### src/rtl/fetch_stall_stage_if.sv
// ---------------------------------------------------------------------------
// fetch_stall_stage_if
// Instruction-memory handshake between the fetch stage and instruction memory.
// Only one request is ever outstanding at a time.
//   req   : fetch request; held high until the response strobe arrives
//   addr  : fetch address
//   valid : one-cycle response strobe
//   data  : returned instruction, valid with 'valid'
// master = fetch stage, slave = instruction memory.
// ---------------------------------------------------------------------------
interface fetch_stall_stage_if #(
  parameter int addrWidth = 32
);
  logic                 req;
  logic [addrWidth-1:0] addr;
  logic                 valid;
  logic [31:0]          data;

  modport master (output req, output addr, input valid, input data);
  modport slave  (input req, input addr, output valid, output data);
endinterface

### src/rtl/fetch_stall_stage.sv
// ---------------------------------------------------------------------------
// fetch_stall_stage
// PC register and IF/ID pipeline register of the 5-stage core. Honours the
// hazard unit's pcWrite/ifidWrite, takes EX-stage branch redirects, drives a
// single-outstanding instruction-memory request and parks a returned
// instruction in a hold buffer while the pipeline is stalled. A saturating
// counter records stall cycles for performance monitoring.
//
// Ports
//   clk, reset           : clock, asynchronous active-high reset
//   pcWrite, ifidWrite   : hazard unit; 0 holds PC / IF/ID
//   selectMux            : hazard unit; 0 requests an ID/EX control bubble
//   branchTaken/Target   : EX-stage redirect (target bits [1:0] ignored)
//   imem                 : instruction-memory handshake (master side)
//   pc                   : current fetch PC (also drives imem.addr)
//   ifidPc/Instr/Valid   : IF/ID register contents
//   idexBubble           : registered ID/EX bubble request
//   stallCount           : saturating stall-cycle count
// ---------------------------------------------------------------------------
module fetch_stall_stage #(
  parameter int                   addrWidth = 32,
  parameter logic [addrWidth-1:0] resetPc   = 32'h0000_0000,
  parameter int                   cntWidth  = 16
) (
  input  logic                   clk,
  input  logic                   reset,
  input  logic                   pcWrite,
  input  logic                   ifidWrite,
  input  logic                   selectMux,
  input  logic                   branchTaken,
  input  logic [addrWidth-1:0]   branchTarget,
  fetch_stall_stage_if.master    imem,
  output logic [addrWidth-1:0]   pc,
  output logic [addrWidth-1:0]   ifidPc,
  output logic [31:0]            ifidInstr,
  output logic                   ifidValid,
  output logic                   idexBubble,
  output logic [cntWidth-1:0]    stallCount
);

  localparam logic [31:0] nopInstr = 32'h0000_0013;

  typedef enum logic [1:0] {
    IDLE  = 2'd0,
    REQ   = 2'd1,
    HOLD  = 2'd2,
    DRAIN = 2'd3
  } stateT;

  stateT                state;
  logic [addrWidth-1:0] holdPc;
  logic [31:0]          holdInstr;

  logic                 stall;
  logic [addrWidth-1:0] pcPlus4;
  logic [addrWidth-1:0] alignedTarget;

  assign stall         = ~pcWrite | ~ifidWrite;
  assign pcPlus4       = pc + addrWidth'(32'd4);
  assign alignedTarget = branchTarget & ~(addrWidth'(32'd3));
  assign imem.addr     = pc;

  // Fetch FSM with PC, IF/ID, hold buffer, bubble and stall counter registers.
  always_ff @(posedge clk or posedge reset) begin
    if (reset) begin
      state      <= IDLE;
      imem.req   <= 1'b0;
      pc         <= resetPc;
      ifidPc     <= {addrWidth{1'b0}};
      ifidInstr  <= nopInstr;
      ifidValid  <= 1'b0;
      holdPc     <= {addrWidth{1'b0}};
      holdInstr  <= 32'h0000_0000;
      idexBubble <= 1'b0;
      stallCount <= {cntWidth{1'b0}};
    end else begin
      idexBubble <= ~selectMux | branchTaken;

      // A redirecting cycle is not counted even if the hazard unit stalls.
      if (stall && !branchTaken && (stallCount != {cntWidth{1'b1}})) begin
        stallCount <= stallCount + cntWidth'(1'b1);
      end

      // Redirect wins over stall in every state; leaving HOLD discards the buffer.
      if (branchTaken) begin
        pc        <= alignedTarget;
        ifidPc    <= {addrWidth{1'b0}};
        ifidInstr <= nopInstr;
        ifidValid <= 1'b0;
      end

      case (state)
        IDLE: begin
          // imem.valid is deliberately not looked at: a late response from a
          // request cut short by reset must not be taken.
          state    <= REQ;
          imem.req <= 1'b1;
        end

        REQ: begin
          if (branchTaken) begin
            if (imem.valid) begin
              state    <= REQ;
              imem.req <= 1'b1;
            end else begin
              // Response still owed by memory; swallow it in DRAIN.
              state    <= DRAIN;
              imem.req <= 1'b0;
            end
          end else if (imem.valid) begin
            if (!stall) begin
              ifidPc    <= pc;
              ifidInstr <= imem.data;
              ifidValid <= 1'b1;
              pc        <= pcPlus4;
            end else begin
              holdPc    <= pc;
              holdInstr <= imem.data;
              state     <= HOLD;
              imem.req  <= 1'b0;
            end
          end else if (!stall) begin
            ifidPc    <= pc;
            ifidInstr <= nopInstr;
            ifidValid <= 1'b0;
          end
        end

        HOLD: begin
          if (branchTaken) begin
            state    <= REQ;
            imem.req <= 1'b1;
          end else if (!stall) begin
            ifidPc    <= holdPc;
            ifidInstr <= holdInstr;
            ifidValid <= 1'b1;
            pc        <= pcPlus4;
            state     <= REQ;
            imem.req  <= 1'b1;
          end
        end

        DRAIN: begin
          // The owed response ends DRAIN even when a new redirect lands in the
          // same cycle; otherwise the stage would wait for a strobe that never
          // comes.
          if (imem.valid) begin
            state    <= REQ;
            imem.req <= 1'b1;
          end
        end

        default: begin
          state    <= IDLE;
          imem.req <= 1'b0;
        end
      endcase
    end
  end

endmodule

### src/flat_wrapper.sv
// flat-port wrapper written by rule: the top's interface ports become plain ports
module fetch_stall_stage_flat 
#(
  parameter int                   addrWidth = 32,
  parameter logic [addrWidth-1:0] resetPc   = 32'h0000_0000,
  parameter int                   cntWidth  = 16
)
  (clk, reset, pcWrite, ifidWrite, selectMux, branchTaken, branchTarget, pc, ifidPc, ifidInstr, ifidValid, idexBubble, stallCount, imem_req, imem_addr, imem_valid, imem_data);
  fetch_stall_stage_if #(.addrWidth(addrWidth)) imem_i ();
  input  logic clk;
  input  logic reset;
  input  logic pcWrite;
  input  logic ifidWrite;
  input  logic selectMux;
  input  logic branchTaken;
  input  logic [addrWidth-1:0] branchTarget;
  output logic [addrWidth-1:0] pc;
  output logic [addrWidth-1:0] ifidPc;
  output logic [31:0] ifidInstr;
  output logic ifidValid;
  output logic idexBubble;
  output logic [cntWidth-1:0] stallCount;
  output wire logic [$bits(imem_i.req)-1:0] imem_req;
  output wire logic [$bits(imem_i.addr)-1:0] imem_addr;
  input wire logic [$bits(imem_i.valid)-1:0] imem_valid;
  input wire logic [$bits(imem_i.data)-1:0] imem_data;
  assign imem_req = imem_i.req;
  assign imem_addr = imem_i.addr;
  assign imem_i.valid = imem_valid;
  assign imem_i.data = imem_data;
  fetch_stall_stage #(.addrWidth(addrWidth), .resetPc(resetPc), .cntWidth(cntWidth)) u_core (.clk(clk), .reset(reset), .pcWrite(pcWrite), .ifidWrite(ifidWrite), .selectMux(selectMux), .branchTaken(branchTaken), .branchTarget(branchTarget), .imem(imem_i), .pc(pc), .ifidPc(ifidPc), .ifidInstr(ifidInstr), .ifidValid(ifidValid), .idexBubble(idexBubble), .stallCount(stallCount));
endmodule
### config.mk
export PLATFORM = ihp-sg13g2
export DESIGN_NAME = fetch_stall_stage_flat
export DESIGN_NICKNAME = d
export VERILOG_FILES = /design/src/rtl/fetch_stall_stage_if.sv /design/src/rtl/fetch_stall_stage.sv /design/src/flat_wrapper.sv
export SDC_FILE = /design/constraint.sdc
export NUM_CORES = 1
export LEC_CHECK = 0
export ABC_AREA = 1
export BUFFER_PORTS_ARGS = -buffer_cell sg13g2_buf_4
export CAP_MARGIN = 20
export CORE_ASPECT_RATIO = 0.7
export CORE_MARGIN = 24
export CORE_UTILIZATION = 35
export DETAILED_ROUTE_END_ITERATION = 12
export PLACE_DENSITY = 0.63
export SYNTH_ARGS = -nofsm -noshare
export SYNTH_HDL_FRONTEND = slang
export SYNTH_SLANG_ARGS = --single-unit
### constraint.sdc
create_clock -name clk -period 5.1 [get_ports clk]
set_input_delay 0.51 -clock clk [delete_from_list [all_inputs] [get_ports clk]]
set_output_delay 0.51 -clock clk [all_outputs]
set_load 0.005 [all_outputs]
* Word level (Yosys, flattened, before mapping)
Index checks and enable logic that the tools add are counted.
** Word-level totals
- Register bits after elaboration :: 181
- Input bits :: 71
- Output and inout port bits :: 147
- Logic and storage cells :: 75
** Cells by class
- $add $sub $neg :: 2
- Eq/ne operators :: 8
- Multiplexer cells :: 43
- Bitwise gates (word level) :: 6
- Reduce and logical (&&, ||, !) cells :: 6
** Operator list (number)
- 32-bit two-way mux :: 17
- 32-bit case mux with 2 select lines :: 3
- 32-bit by 3-bit adder with 32-bit output, second input constant :: 1
- 16-bit by 1-bit adder with 16-bit output, second input constant :: 1
- 16-bit != test, second input constant :: 1
- 2-bit two-way mux :: 7
- 1-bit two-way mux :: 13
- 2-bit case mux with 4 select lines :: 1
- 4-bit AND reduction :: 2
- 3-bit != test, second input constant :: 2
- 2-bit == test, second input constant :: 2
- 1-bit inverter :: 4
- 1-bit case mux with 4 select lines :: 1
- 3-bit by 2-bit != test with 1-bit output, second input constant :: 1
- 2-bit by 1-bit == test with 1-bit output, second input constant :: 1
- 1-bit logical AND :: 2
- 2-bit logical NOT :: 1
- 2-bit != test, second input constant :: 1
- 1-bit bitwise OR :: 2
- 1-bit case mux with 2 select lines :: 1
- 1-bit logical NOT :: 1

* Depth between registers and ports, before layout
Gate-level depths: netlist of run 1.
- Depth after elaboration :: 6
- Depth in mapped cells :: 17
- Gate-level depth less buffers :: 17

* Worst setup path after synthesis of run 1
OpenSTA, ideal clock, no wires.
- Kind :: register to register
- Start point :: register u_core.pc[4] (netlist: u_core.imem.addr[4])
- End point :: register u_core.pc[29] (netlist: u_core.imem.addr[29])
- Arrival time :: 1.995 ns
- Path slack :: 2.986 ns
- Cell stages (with the launch flop) :: 16
- Buffers on the path :: 0
- Clock period less this slack :: 2.114 ns
- Cells stage by stage :: dfrbpq_1 > nand3_1 > nor2_2 > nand4_1 > nor3_2 > nand4_1 > nor3_2 > nand4_1 > nor3_2 > nand4_1 > nor2_2 > nand2_2 > o21ai_1 > nand2_1 > nand2_2 > nand2_2
** Between the ends
- Word-level cells in the longest chain between the ends :: 5
- Elaborated cells on any way between the ends :: 6
** RTL lines
- start: declaration :: RTL line fetch_stall_stage.sv:33 : output logic [addrWidth-1:0] pc,
- start signal: assignment :: RTL line fetch_stall_stage.sv:68 : pc <= resetPc;
- start signal: assignment :: RTL line fetch_stall_stage.sv:86 : pc <= alignedTarget;
- start signal: assignment :: RTL line fetch_stall_stage.sv:115 : pc <= pcPlus4;
- 32-bit by 3-bit adder with 32-bit output * :: RTL line fetch_stall_stage.sv:59 : assign pcPlus4 = pc + addrWidth'(32'd4);
- 32-bit two-way mux * :: RTL line fetch_stall_stage.sv:111, fetch_stall_stage.sv:133
- 32-bit two-way mux :: RTL line fetch_stall_stage.sv:110 : end else if (imem.valid) begin
- 32-bit two-way mux :: RTL line fetch_stall_stage.sv:101 : if (branchTaken) begin
- 32-bit case mux with 2 select lines * :: RTL line fetch_stall_stage.sv:92 : case (state)
Mark *: on every way between the ends. The rest lies on a longest branch, timed or not.
A chain may end at the register's enable or synchronous reset.

* Worst setup path after layout of run 1
Ends and elaborated chain as after synthesis.

==> run metrics, run 1 <==
Mapped Area=15100 sq um; Worst R2R Path Depth=15; Slew headroom=77.8%; Core ar.=between 40000 and 50000 sq um; Initial DRC Count=299; Post-DP HPWL=28.5 mm; drt wl/cell=29.8 um; FF+latch count, synth=181; Period minus WS final=2.71 ns; Mean Syn Cell Area=about 17 sq um; Max Slew Vio Count=0; hold buffers post-CTS=0; Leakage=1550 nW; WHS=0.275 ns; height of the chip=222 um; post-synthesis xor/xnor area fraction=0.962%; largest net degree at the start of global routing=17; Final Hold Viols=0; crit-path max cell delay=0.30 ns; failing checks=max-fanout violations; number of max-cap violations=0; Reg power frac=54.9%; TritonCTS clock tree=built; Clock Power Share=a little under 30%; crit path DAT=2.97 ns; Final Power=0.00472 W; hold crit path type=in -> reg; count leader, synth=dfrbpq_1; required time of the critical path=5.36 ns; syn_nets=978; number of antenna violations at the first check in global routing=0; Least-Margin Pin Slew=approximately 0.56 ns; Synth area leaders=dfrbpq_1 (59%), nand2_1 (7.2%), o21ai_1 (7.2%); global-route wire length before repair=54.6 mm; GRT overflow=0; skew final=0.0184 ns; TritonCTS buffer count=49; total wire length=35.5 mm; Pwr Density=around 240 nW/um^2; drt pass-1 iters=4; synthesis-to-layout area growth=31.3%; wire length on Metal3=17.9 mm; top cells by count, synth=dfrbpq_1 (181), nand2_1 (149), inv_1 (128), o21ai_1 (119), buf_1 (72); Peak VDD IR=4.79 mV; fill cell count=2448; initial core utilization=between 30 and 40%; top_reg_cell synth=dfrbpq_1; Clk pin slew, worst setup/hold paths=0.03 ns; setup TNS=0 ns; Period Utilization, post-route=53.2%; final net count=~1300; Post-CTS Setup Bufs=0; vias in the first global route=7637; status=finished with violations; unrepaired setup endpoints after global routing=false; boundary pin count=218; slowest CP cell=nand4_1; clock buffer depth=3; remaining antenna violation count after routing=0; startpoint types=flip-flop; # diodes=0; Synth top area share=58.7%; largest family of logic cells by synthesized area=simple AND/OR/NAND/NOR gates; wire length on Metal4=between 200 and 250 um; CTS H-Tree Depth=5; chip width=296 um; post-synthesis compound-gate area fraction=13.7%; routability cong.=approximately 0.57; layout cell share with drive strength beyond 1=23.0%; Critical Path, Cell by Cell=nand3_1 -> nor2_2 -> nand4_1 -> nor3_2 -> nand4_1 -> nor3_2 -> nand4_1 -> nor3_2 -> nand4_1 -> nor2_2 -> nand2_2 -> o21ai_1 -> nand2_1 -> nand2_2 -> nand2_2; switching portion of total power=between 20% and 30%; Metal2 Wirelength=approximately 17 mm; critical path type=reg -> reg; CTS root buffer=buf_8; Distinct cells, synth=25; clock latency on the worst-skew pair=0.38 ns; dominant cell type by area after synthesis=dfrbpq_1; Int Power=0.00374 W; Worst Path Max Fanout=6; IO buf count=215; Core Rows=45; sequential share of the synthesized area=between 50% and 60%; Total GRT Usage=7.19%; CP most frequent cell=nand4_1; via/cell ratio=5.75; via count=just under 7000; yosys warns=1; residual DRC count=0; switching power=0.000975 W; PostCTS Resize Cnt=0; clock sinks=181; hold path depth=2; Setup Viol. Count Final=0; multiplexer share of the synthesized area=under 10%; max frequency=369 MHz; full die area=between 60000 and 70000 sq um; post-synthesis cell count=between 900 and 1000; post-synthesis simple-gate area fraction=around 14%; logic gate share of total power=15.5%; CP endpoint kind=flip-flop; n_taps=0; max-fanout violation count=1
## layer usage
| layer | track usage, % | vias up | share of wire (%) |
|---|---|---|---|
| Metal2 | 15.8 | 3110 | 49 |
| Metal3 | 13.2 | 45 | 50 |
| Metal1 | - | 3691 | - |
| Metal5 | 0 | - | 0 |
| Metal4 | 0 | 0 | 0.59 |
## power groups by stage
stage | registers (W) | logic [W] | clock network (W)
6_report | 0.00259 | 0.000731 | 0.00140
5_1_grt | 0.00262 | 0.000820 | 0.00148
4_1_cts | 0.00259 | 0.000749 | 0.00142
3_5_place_dp | 0.00261 | 0.000744 | 0
3_3_place_gp | 0.00260 | 0.000736 | 0
2_1_floorplan | 0.00257 | 0.000388 | 0
## sequential cells by signal, summed over array words and instances, names as in the netlist
signal	flops
u_core.holdPc	32
u_core.imem.addr	32
u_core.stallCount	16
u_core.holdInstr	32
u_core.ifidInstr	32
u_core.imem.req	1
u_core.ifidValid	1
u_core.state	2
u_core.idexBubble	1
u_core.ifidPc	32
## per-stage QoR
stage | cell area [sq um] | setup WS [ns] | util (%) | std cells
after floorplan | 15100 | 1.31 | - | 907
after global placement | 18300 | 2.42 | 43.2 | 1131
after detailed placement | 18300 | 2.38 | 43.2 | 1131
after CTS | 19800 | 2.38 | 46.9 | 1191
after global routing | 19800 | 1.98 | 46.9 | 1191
final | 19800 | 2.39 | 46.9 | 1191
## area by class of cell
type                    instances  area [sq um]  area share (%)
clock buffers                  49          1500            7.59
clock inverters                11          59.9           0.302
inverters                     128           697            3.52
multi-input cells             523          4960            25.0
flip-flops and latches        181          8870            44.7
repair buffers                299          3730            18.8
## cells in the final DEF (no fill, tap or decap), types with 6 or more instances in the layout
master    instances
buf_4           215
dfrbpq_1        181
nand2_1         149
inv_1           139
o21ai_1         119
buf_1            84
a22oi_1          65
nand3_1          48
nor2_1           41
buf_8            33
mux2_1           32
a21oi_1          19
buf_16           16
nor3_1            7
nand4_1           6
xnor2_1           6
## final timing paths
kind	start	end	slack (ns)
worst max-delay path	u_core.imem.addr[4]	u_core.imem.addr[29]	2.39
worst min-delay path	selectMux	u_core.idexBubble	0.27
worst max register to register	u_core.imem.addr[4]	u_core.imem.addr[29]	2.39
worst min register to register	u_core.stallCount[13]	u_core.stallCount[13]	0.29
max in group asynchronous	reset	u_core.ifidInstr[9]	3.48
min in group asynchronous	reset	u_core.stallCount[2]	0.47
## worst max-delay path, delay by kind of cell, from the launching register on
kind / cells / cell delay (ns)
AO/OA/AOI/OAI: 1 / 0.10
flip-flops: 1 / 0.27
AND/OR/NAND/NOR: 14 / 2.22
## cell families (layout without fill, tap and decap cells)
group | Yosys count | count (layout)
AND/OR/NAND/NOR | 270 | 270
AO/OA/AOI/OAI | 211 | 211
buffers and inverters | 203 | 487
flip-flops | 181 | 181
multiplexers | 32 | 32
XOR/XNOR | 10 | 10
Power figures use the tool's default switching activity.
==> run 2: changes to the inputs <==
--- a/config.mk
+++ b/config.mk
@@ -12,7 +12,7 @@
 export CORE_MARGIN = 24
 export CORE_UTILIZATION = 35
 export DETAILED_ROUTE_END_ITERATION = 12
-export PLACE_DENSITY = 0.63
+export PLACE_DENSITY = 0.65
 export SYNTH_ARGS = -nofsm -noshare
 export SYNTH_HDL_FRONTEND = slang
 export SYNTH_SLANG_ARGS = --single-unit
==> constraint.sdc (replaced) <==
create_clock -name clk -period 2.2 [get_ports clk]
set_input_delay 0.22 -clock clk [delete_from_list [all_inputs] [get_ports clk]]
set_output_delay 0.22 -clock clk [all_outputs]
set_load 0.005 [all_outputs]
==> run metrics, run 2 (synthesis gave the netlist of run 1 again) <==
synthesis-to-layout area growth=34.3% (was 31.3%); TritonCTS clock tree=built (unchanged); switching portion of total power=21.0% (was 20.7%); max-fanout violation count=1 (unchanged); Clk pin slew, worst setup/hold paths=0.03 ns (about the same); TritonCTS buffer count=49 (unchanged); Peak VDD IR=5.59 mV (was 4.79 mV); number of max-cap violations=0 (unchanged); layout cell share with drive strength beyond 1=23.3% (was 23.0%); multi-input logic area=4960 sq um (about the same); CTS root buffer=buf_8 (unchanged); global-route wire length before repair=54.5 mm (was 54.6 mm); Core ar.=42200 sq um (unchanged); total wire length=36.6 mm (was 35.5 mm); hold crit path type=in -> reg (unchanged); switching power=0.00231 W (was 0.000975 W); Period minus WS final=2.14 ns (was 2.71 ns); Max Slew Vio Count=0 (unchanged); crit path DAT=2.40 ns (was 2.97 ns); status=finished with violations (unchanged); CP endpoint kind=flip-flop (unchanged); failing checks=max-fanout violations (unchanged); Slew headroom=82.1% (was 77.8%); Initial DRC Count=195 (was 299); critical path type=reg -> reg (unchanged); chip width=296 um (unchanged); logic gate share of total power=16.1% (was 15.5%); Total GRT Usage=7.23% (was 7.19%); Pwr Density=544 nW/um^2 (was 238 nW/um^2); final net count=1303 (was 1253); full die area=65700 sq um (unchanged); Least-Margin Pin Slew=0.448 ns (was 0.557 ns); clock latency on the worst-skew pair=0.38 ns (about the same); CP startpoint=u_core.imem.addr[4] (unchanged); Period Utilization, post-route=97.4% (was 53.2%); Critical R2R Launch=u_core.imem.addr[4] (unchanged); Hold Startpoint=imem_data[21] (was selectMux); Post-DP HPWL=29.2 mm (was 28.5 mm); number of antenna violations at the first check in global routing=0 (unchanged); fill cell count=2399 (was 2448); Leakage=1530 nW (was 1550 nW); residual DRC count=0 (unchanged); # diodes=0 (unchanged); max frequency=466 MHz (was 369 MHz); Final Power=0.0110 W (was 0.00472 W); routability cong.=0.574 (was 0.568); drt wl/cell=29.5 um (was 29.8 um); clock sinks=181 (unchanged); setup TNS=0 ns (unchanged); initial core utilization=35.8% (unchanged); unrepaired setup endpoints after global routing=true (was false); CTS H-Tree Depth=5 (unchanged); Reg power frac=54.4% (was 54.9%); IO buf count=215 (unchanged); remaining antenna violation count after routing=0 (unchanged); n_taps=0 (unchanged); height of the chip=222 um (unchanged); GRT overflow=0 (unchanged); Int Power=0.00871 W (was 0.00374 W); wire length on Metal3=18.9 mm (was 17.9 mm); commonest non-fill, non-tap cell in the layout=buf_4 (unchanged); drt pass-1 iters=4 (unchanged); Final Hold Viols=0 (unchanged); most frequent cells in the layout=buf_4 (216), dfrbpq_1 (180), nand2_1 (147) (was buf_4 (215), dfrbpq_1 (181), nand2_1 (149)); required time of the critical path=2.45 ns (was 5.36 ns); largest net degree at the start of global routing=17 (unchanged); via count=7201 (was 6846); Metal2 Wirelength=17.3 mm (was 17.5 mm); Final Cell Area=20300 sq um (was 19800 sq um); clock buffer depth=3 (unchanged); startpoint types=flip-flop (unchanged); boundary pin count=218 (unchanged); via/cell ratio=5.80 (was 5.75); Setup Viol. Count Final=0 (unchanged); vias in the first global route=7733 (was 7637); skew final=0.00838 ns (was 0.0184 ns); Worst Path Max Fanout=3 (was 6); Core Rows=45 (unchanged); wire length on Metal4=442 um (was 211 um); area post-placement=18500 sq um (was 18300 sq um); Clock Power Share=29.5% (was 29.6%); FF+latch area=8870 sq um (about the same)
## run 2: cell count changes in the layout (fill, tap and decap cells not counted), sizes merged
cell and delta:
buf +43, dlygate4sd3 +7
## run 2: critical path: stages, from the launching register on
cell      delay [ns]
dfrbpq_1        0.18
nand3_1         0.16
nor2_2          0.10
nand4_1         0.20
nor3_2          0.14
nand4_1         0.11
buf_2           0.12
nor3_2          0.10
nand4_1         0.11
buf_2           0.11
nor3_2          0.08
nand4_1         0.10
buf_2           0.12
nor3_2          0.14
nand2_2         0.08
nand2_2         0.04
nand3_1         0.06
nand2_1         0.04
nand2_1         0.04
## run 2: final timing paths
kind                                        end  slack [ns]  depth (start not counted)
min                        u_core.ifidInstr[21]        0.04                          3
max reg2reg                u_core.imem.addr[31]        0.06                         18
max in group asynchronous   u_core.imem.addr[9]        1.36                          5
min reg2reg                    u_core.holdPc[1]        0.29                          2
max                        u_core.imem.addr[31]        0.06                         18
min in group asynchronous  u_core.ifidInstr[26]        0.13                          2
## run 2: timing repair
action / CTS / global route
endpoints found under the hold margin: 4 / 3
resized for setup: 0 / 3
pin swaps: 0 / 2
hold buffers: 4 / 3
setup buffers: 2 / 12
endpoints found under the setup margin: 3 / 6
## run 2: stage by stage
stage,hold WS [ns],utilization (%),instances,setup WS [ns]
detailed placement,0.283,43.8,1160,-0.0542
floorplan,0.268,-,907,0.0856
CTS,0.000182,47.7,1226,0.0370
global placement,0.278,43.8,1160,0.00646
global route,0.00176,48.0,1241,-0.135
finish,0.0390,48.0,1241,0.0562
## run 2: area by class of cell
cell class / instances / share of cell area [%]
timing repair buffer: 349 / 20.6
sequential: 181 / 43.7
clock buffer: 49 / 7.42
clock inverter: 11 / 0.295
inverter: 128 / 3.44
multi-input combinational: 523 / 24.5
## run 2: power groups by stage
stage	clock, W	combinational, W	sequential [W]
floorplan	0	0.000898	0.00594
global placement	0	0.00177	0.00602
detailed placement	0	0.00178	0.00604
CTS	0.00328	0.00180	0.00600
global route	0.00342	0.00197	0.00607
finish	0.00325	0.00178	0.00599
## run 2: metal layers
metal	part of all wire, %	GRT usage (%)	vias up
Metal3	52	13.5	75
Metal5	0	0	-
Metal1	-	-	3774
Metal4	1.2	0	0
Metal2	47	15.5	3352
==> run 3: changes to the inputs <==
--- a/config.mk
+++ b/config.mk
@@ -9,7 +9,7 @@
 export BUFFER_PORTS_ARGS = -buffer_cell sg13g2_buf_4
 export CAP_MARGIN = 20
 export CORE_ASPECT_RATIO = 0.7
-export CORE_MARGIN = 24
+export CORE_MARGIN = 30
 export CORE_UTILIZATION = 35
 export DETAILED_ROUTE_END_ITERATION = 12
 export PLACE_DENSITY = 0.65
==> run metrics, run 3 (synthesis gave the netlist of run 1 again) <==
status=finished with violations (unchanged); failing checks=max-fanout violations (unchanged); boundary pin count=218 (unchanged); drt pass-1 iters=4 (unchanged); max frequency=463 MHz (was 466 MHz); drt wl/cell=31.4 um (was 29.5 um); Pwr Density=541 nW/um^2 (was 544 nW/um^2); number of antenna violations at the first check in global routing=0 (unchanged); residual DRC count=0 (unchanged); crit path DAT=2.42 ns (was 2.40 ns); routability cong.=0.563 (was 0.574); IO buf count=215 (unchanged); total wire length=39.2 mm (was 36.6 mm); Initial DRC Count=265 (was 195); most frequent cells in the layout=buf_4 (215), dfrbpq_1 (181), nand2_1 (147) (was buf_4 (216), dfrbpq_1 (180), nand2_1 (147)); skew final=0.0190 ns (was 0.00838 ns); Total GRT Usage=6.98% (was 7.23%); fill cell count=2404 (was 2399); TritonCTS clock tree=built (unchanged); multi-input logic area=4960 sq um (unchanged); Final Hold Viols=0 (unchanged); DP Worst Slack=-0.0324 ns (was -0.0542 ns); critical path type=reg -> reg (unchanged); Post-Place Cells=1155 (was 1160); layout cell share with drive strength beyond 1=23.2% (was 23.3%); Period Utilization, post-route=98.1% (was 97.4%); synthesis-to-layout area growth=35.8% (was 34.3%); Worst Path Max Fanout=3 (unchanged); required time of the critical path=2.46 ns (was 2.45 ns); via/cell ratio=5.78 (was 5.80); Setup Viol. Count Final=0 (unchanged); Least-Margin Pin Slew=0.411 ns (was 0.448 ns); max-fanout violation count=1 (unchanged); initial core utilization=35.8% (about the same); vias in the first global route=7772 (was 7733); n_taps=0 (unchanged); chip width=308 um (was 296 um); unrepaired setup endpoints after global routing=true (unchanged); PnR worst setup slack=0.0421 ns (was 0.0562 ns); via count=7220 (was 7201); Period minus WS final=2.16 ns (was 2.14 ns); Peak VDD IR=19.6 mV (was 5.59 mV); TritonCTS buffer count=49 (unchanged); # diodes=0 (unchanged); remaining antenna violation count after routing=0 (unchanged); Critical R2R Launch=u_core.imem.addr[4] (unchanged); commonest non-fill, non-tap cell in the layout=buf_4 (unchanged); number of max-cap violations=0 (unchanged); Max Slew Vio Count=0 (unchanged); largest net degree at the start of global routing=17 (unchanged); Post-DP HPWL=30.7 mm (was 29.2 mm); final net count=1311 (was 1303); global-route wire length before repair=57.2 mm (was 54.5 mm); CTS H-Tree Depth=5 (unchanged); Slew headroom=83.6% (was 82.1%); GRT overflow=0 (unchanged); Hold Startpoint=imem_data[13] (was imem_data[21]); FF+latch area=8870 sq um (about the same); clock latency on the worst-skew pair=0.38 ns (about the same); height of the chip=234 um (was 222 um); final cell count without fillers=1249 (was 1241); CTS root buffer=buf_8 (unchanged); startpoint types=flip-flop (unchanged); Leakage=1520 nW (was 1530 nW); Core ar.=42100 sq um (was 42200 sq um); hold crit path type=in -> reg (unchanged); clock buffer depth=3 (unchanged); setup TNS=0 ns (unchanged); CP endpoint kind=flip-flop (unchanged); CP startpoint=u_core.imem.addr[4] (unchanged); Core Rows=45 (unchanged); full die area=72000 sq um (was 65700 sq um); Clk pin slew, worst setup/hold paths=0.03 ns (about the same); clock sinks=181 (unchanged)
[run 3: changes by cell type in the layout (fill, tap and decap cells not counted), sizes merged]
| cell | delta |
|---|---|
| buf | -10 |
| dlygate4sd3 | +18 |
[run 3: final timing paths]
| path | to | slack, ns | depth (start not counted) |
|---|---|---|---|
| setup / recovery | u_core.imem.addr[31] | 0.04 | 18 |
| max in group asynchronous | u_core.holdInstr[30] | 1.40 | 5 |
| setup reg to reg | u_core.imem.addr[31] | 0.04 | 18 |
| hold reg to reg | u_core.holdPc[24] | 0.29 | 2 |
| hold / removal | u_core.holdInstr[13] | 0.04 | 2 |
| min in group asynchronous | u_core.state[1] | 0.24 | 3 |
[run 3: where the power goes]
group	internal [W]	switching [W]	total, W
registers	0.00561	0.000385	0.00599
logic	0.000943	0.000882	0.00182
clock network	0.00217	0.00110	0.00327
[run 3: final cells by class]
class	count	area share [%]
Sequential cell	181	43.3
Multi-Input combinational cell	523	24.2
Timing Repair Buffer	357	21.5
Clock buffer	49	7.34
Inverter	128	3.41
Clock inverter	11	0.292
[run 3: metrics by stage]
step	area [sq um]	hold WS (ns)	total power, W	utilization (%)
CTS	20000	0.00273	0.0111	47.6
detailed placement	18400	0.282	0.00784	43.8
floorplan	15100	0.268	0.00684	-
global placement	18400	0.278	0.00781	43.8
finish	20500	0.0424	0.0111	48.6
global route	20500	0.00110	0.0115	48.6
[run 3: routing by layer]
layer | vias to the layer above | GRT usage [%] | routed length [um]
Metal5 | - | 0 | 0
Metal4 | 0 | 0 | 274
Metal3 | 65 | 13.0 | 19800
Metal2 | 3362 | 15.1 | 19100
Metal1 | 3793 | - | -
[run 3: timing repair]
item	4_1_cts	5_1_grt
resized for setup	0	2
setup buffers	1	8
pin swaps	0	2
endpoints found under the setup margin	2	5
gates cloned	0	0
endpoints found under the hold margin	1	33
hold buffers	1	24
[run 3: worst max-delay path, cell delays in order (launching register included)]
cell and delay [ns]:
dfrbpq_1 0.18, nand3_1 0.17, nor2_2 0.10, nand4_1 0.19
nor3_2 0.14, nand4_1 0.13, buf_2 0.12, nor3_2 0.09
nand4_1 0.11, buf_2 0.12, nor3_2 0.08, nand4_1 0.10
buf_2 0.12, nor3_2 0.14, nand2_2 0.08, nand2_2 0.03
nand3_1 0.06, nand2_1 0.04, nand2_1 0.04
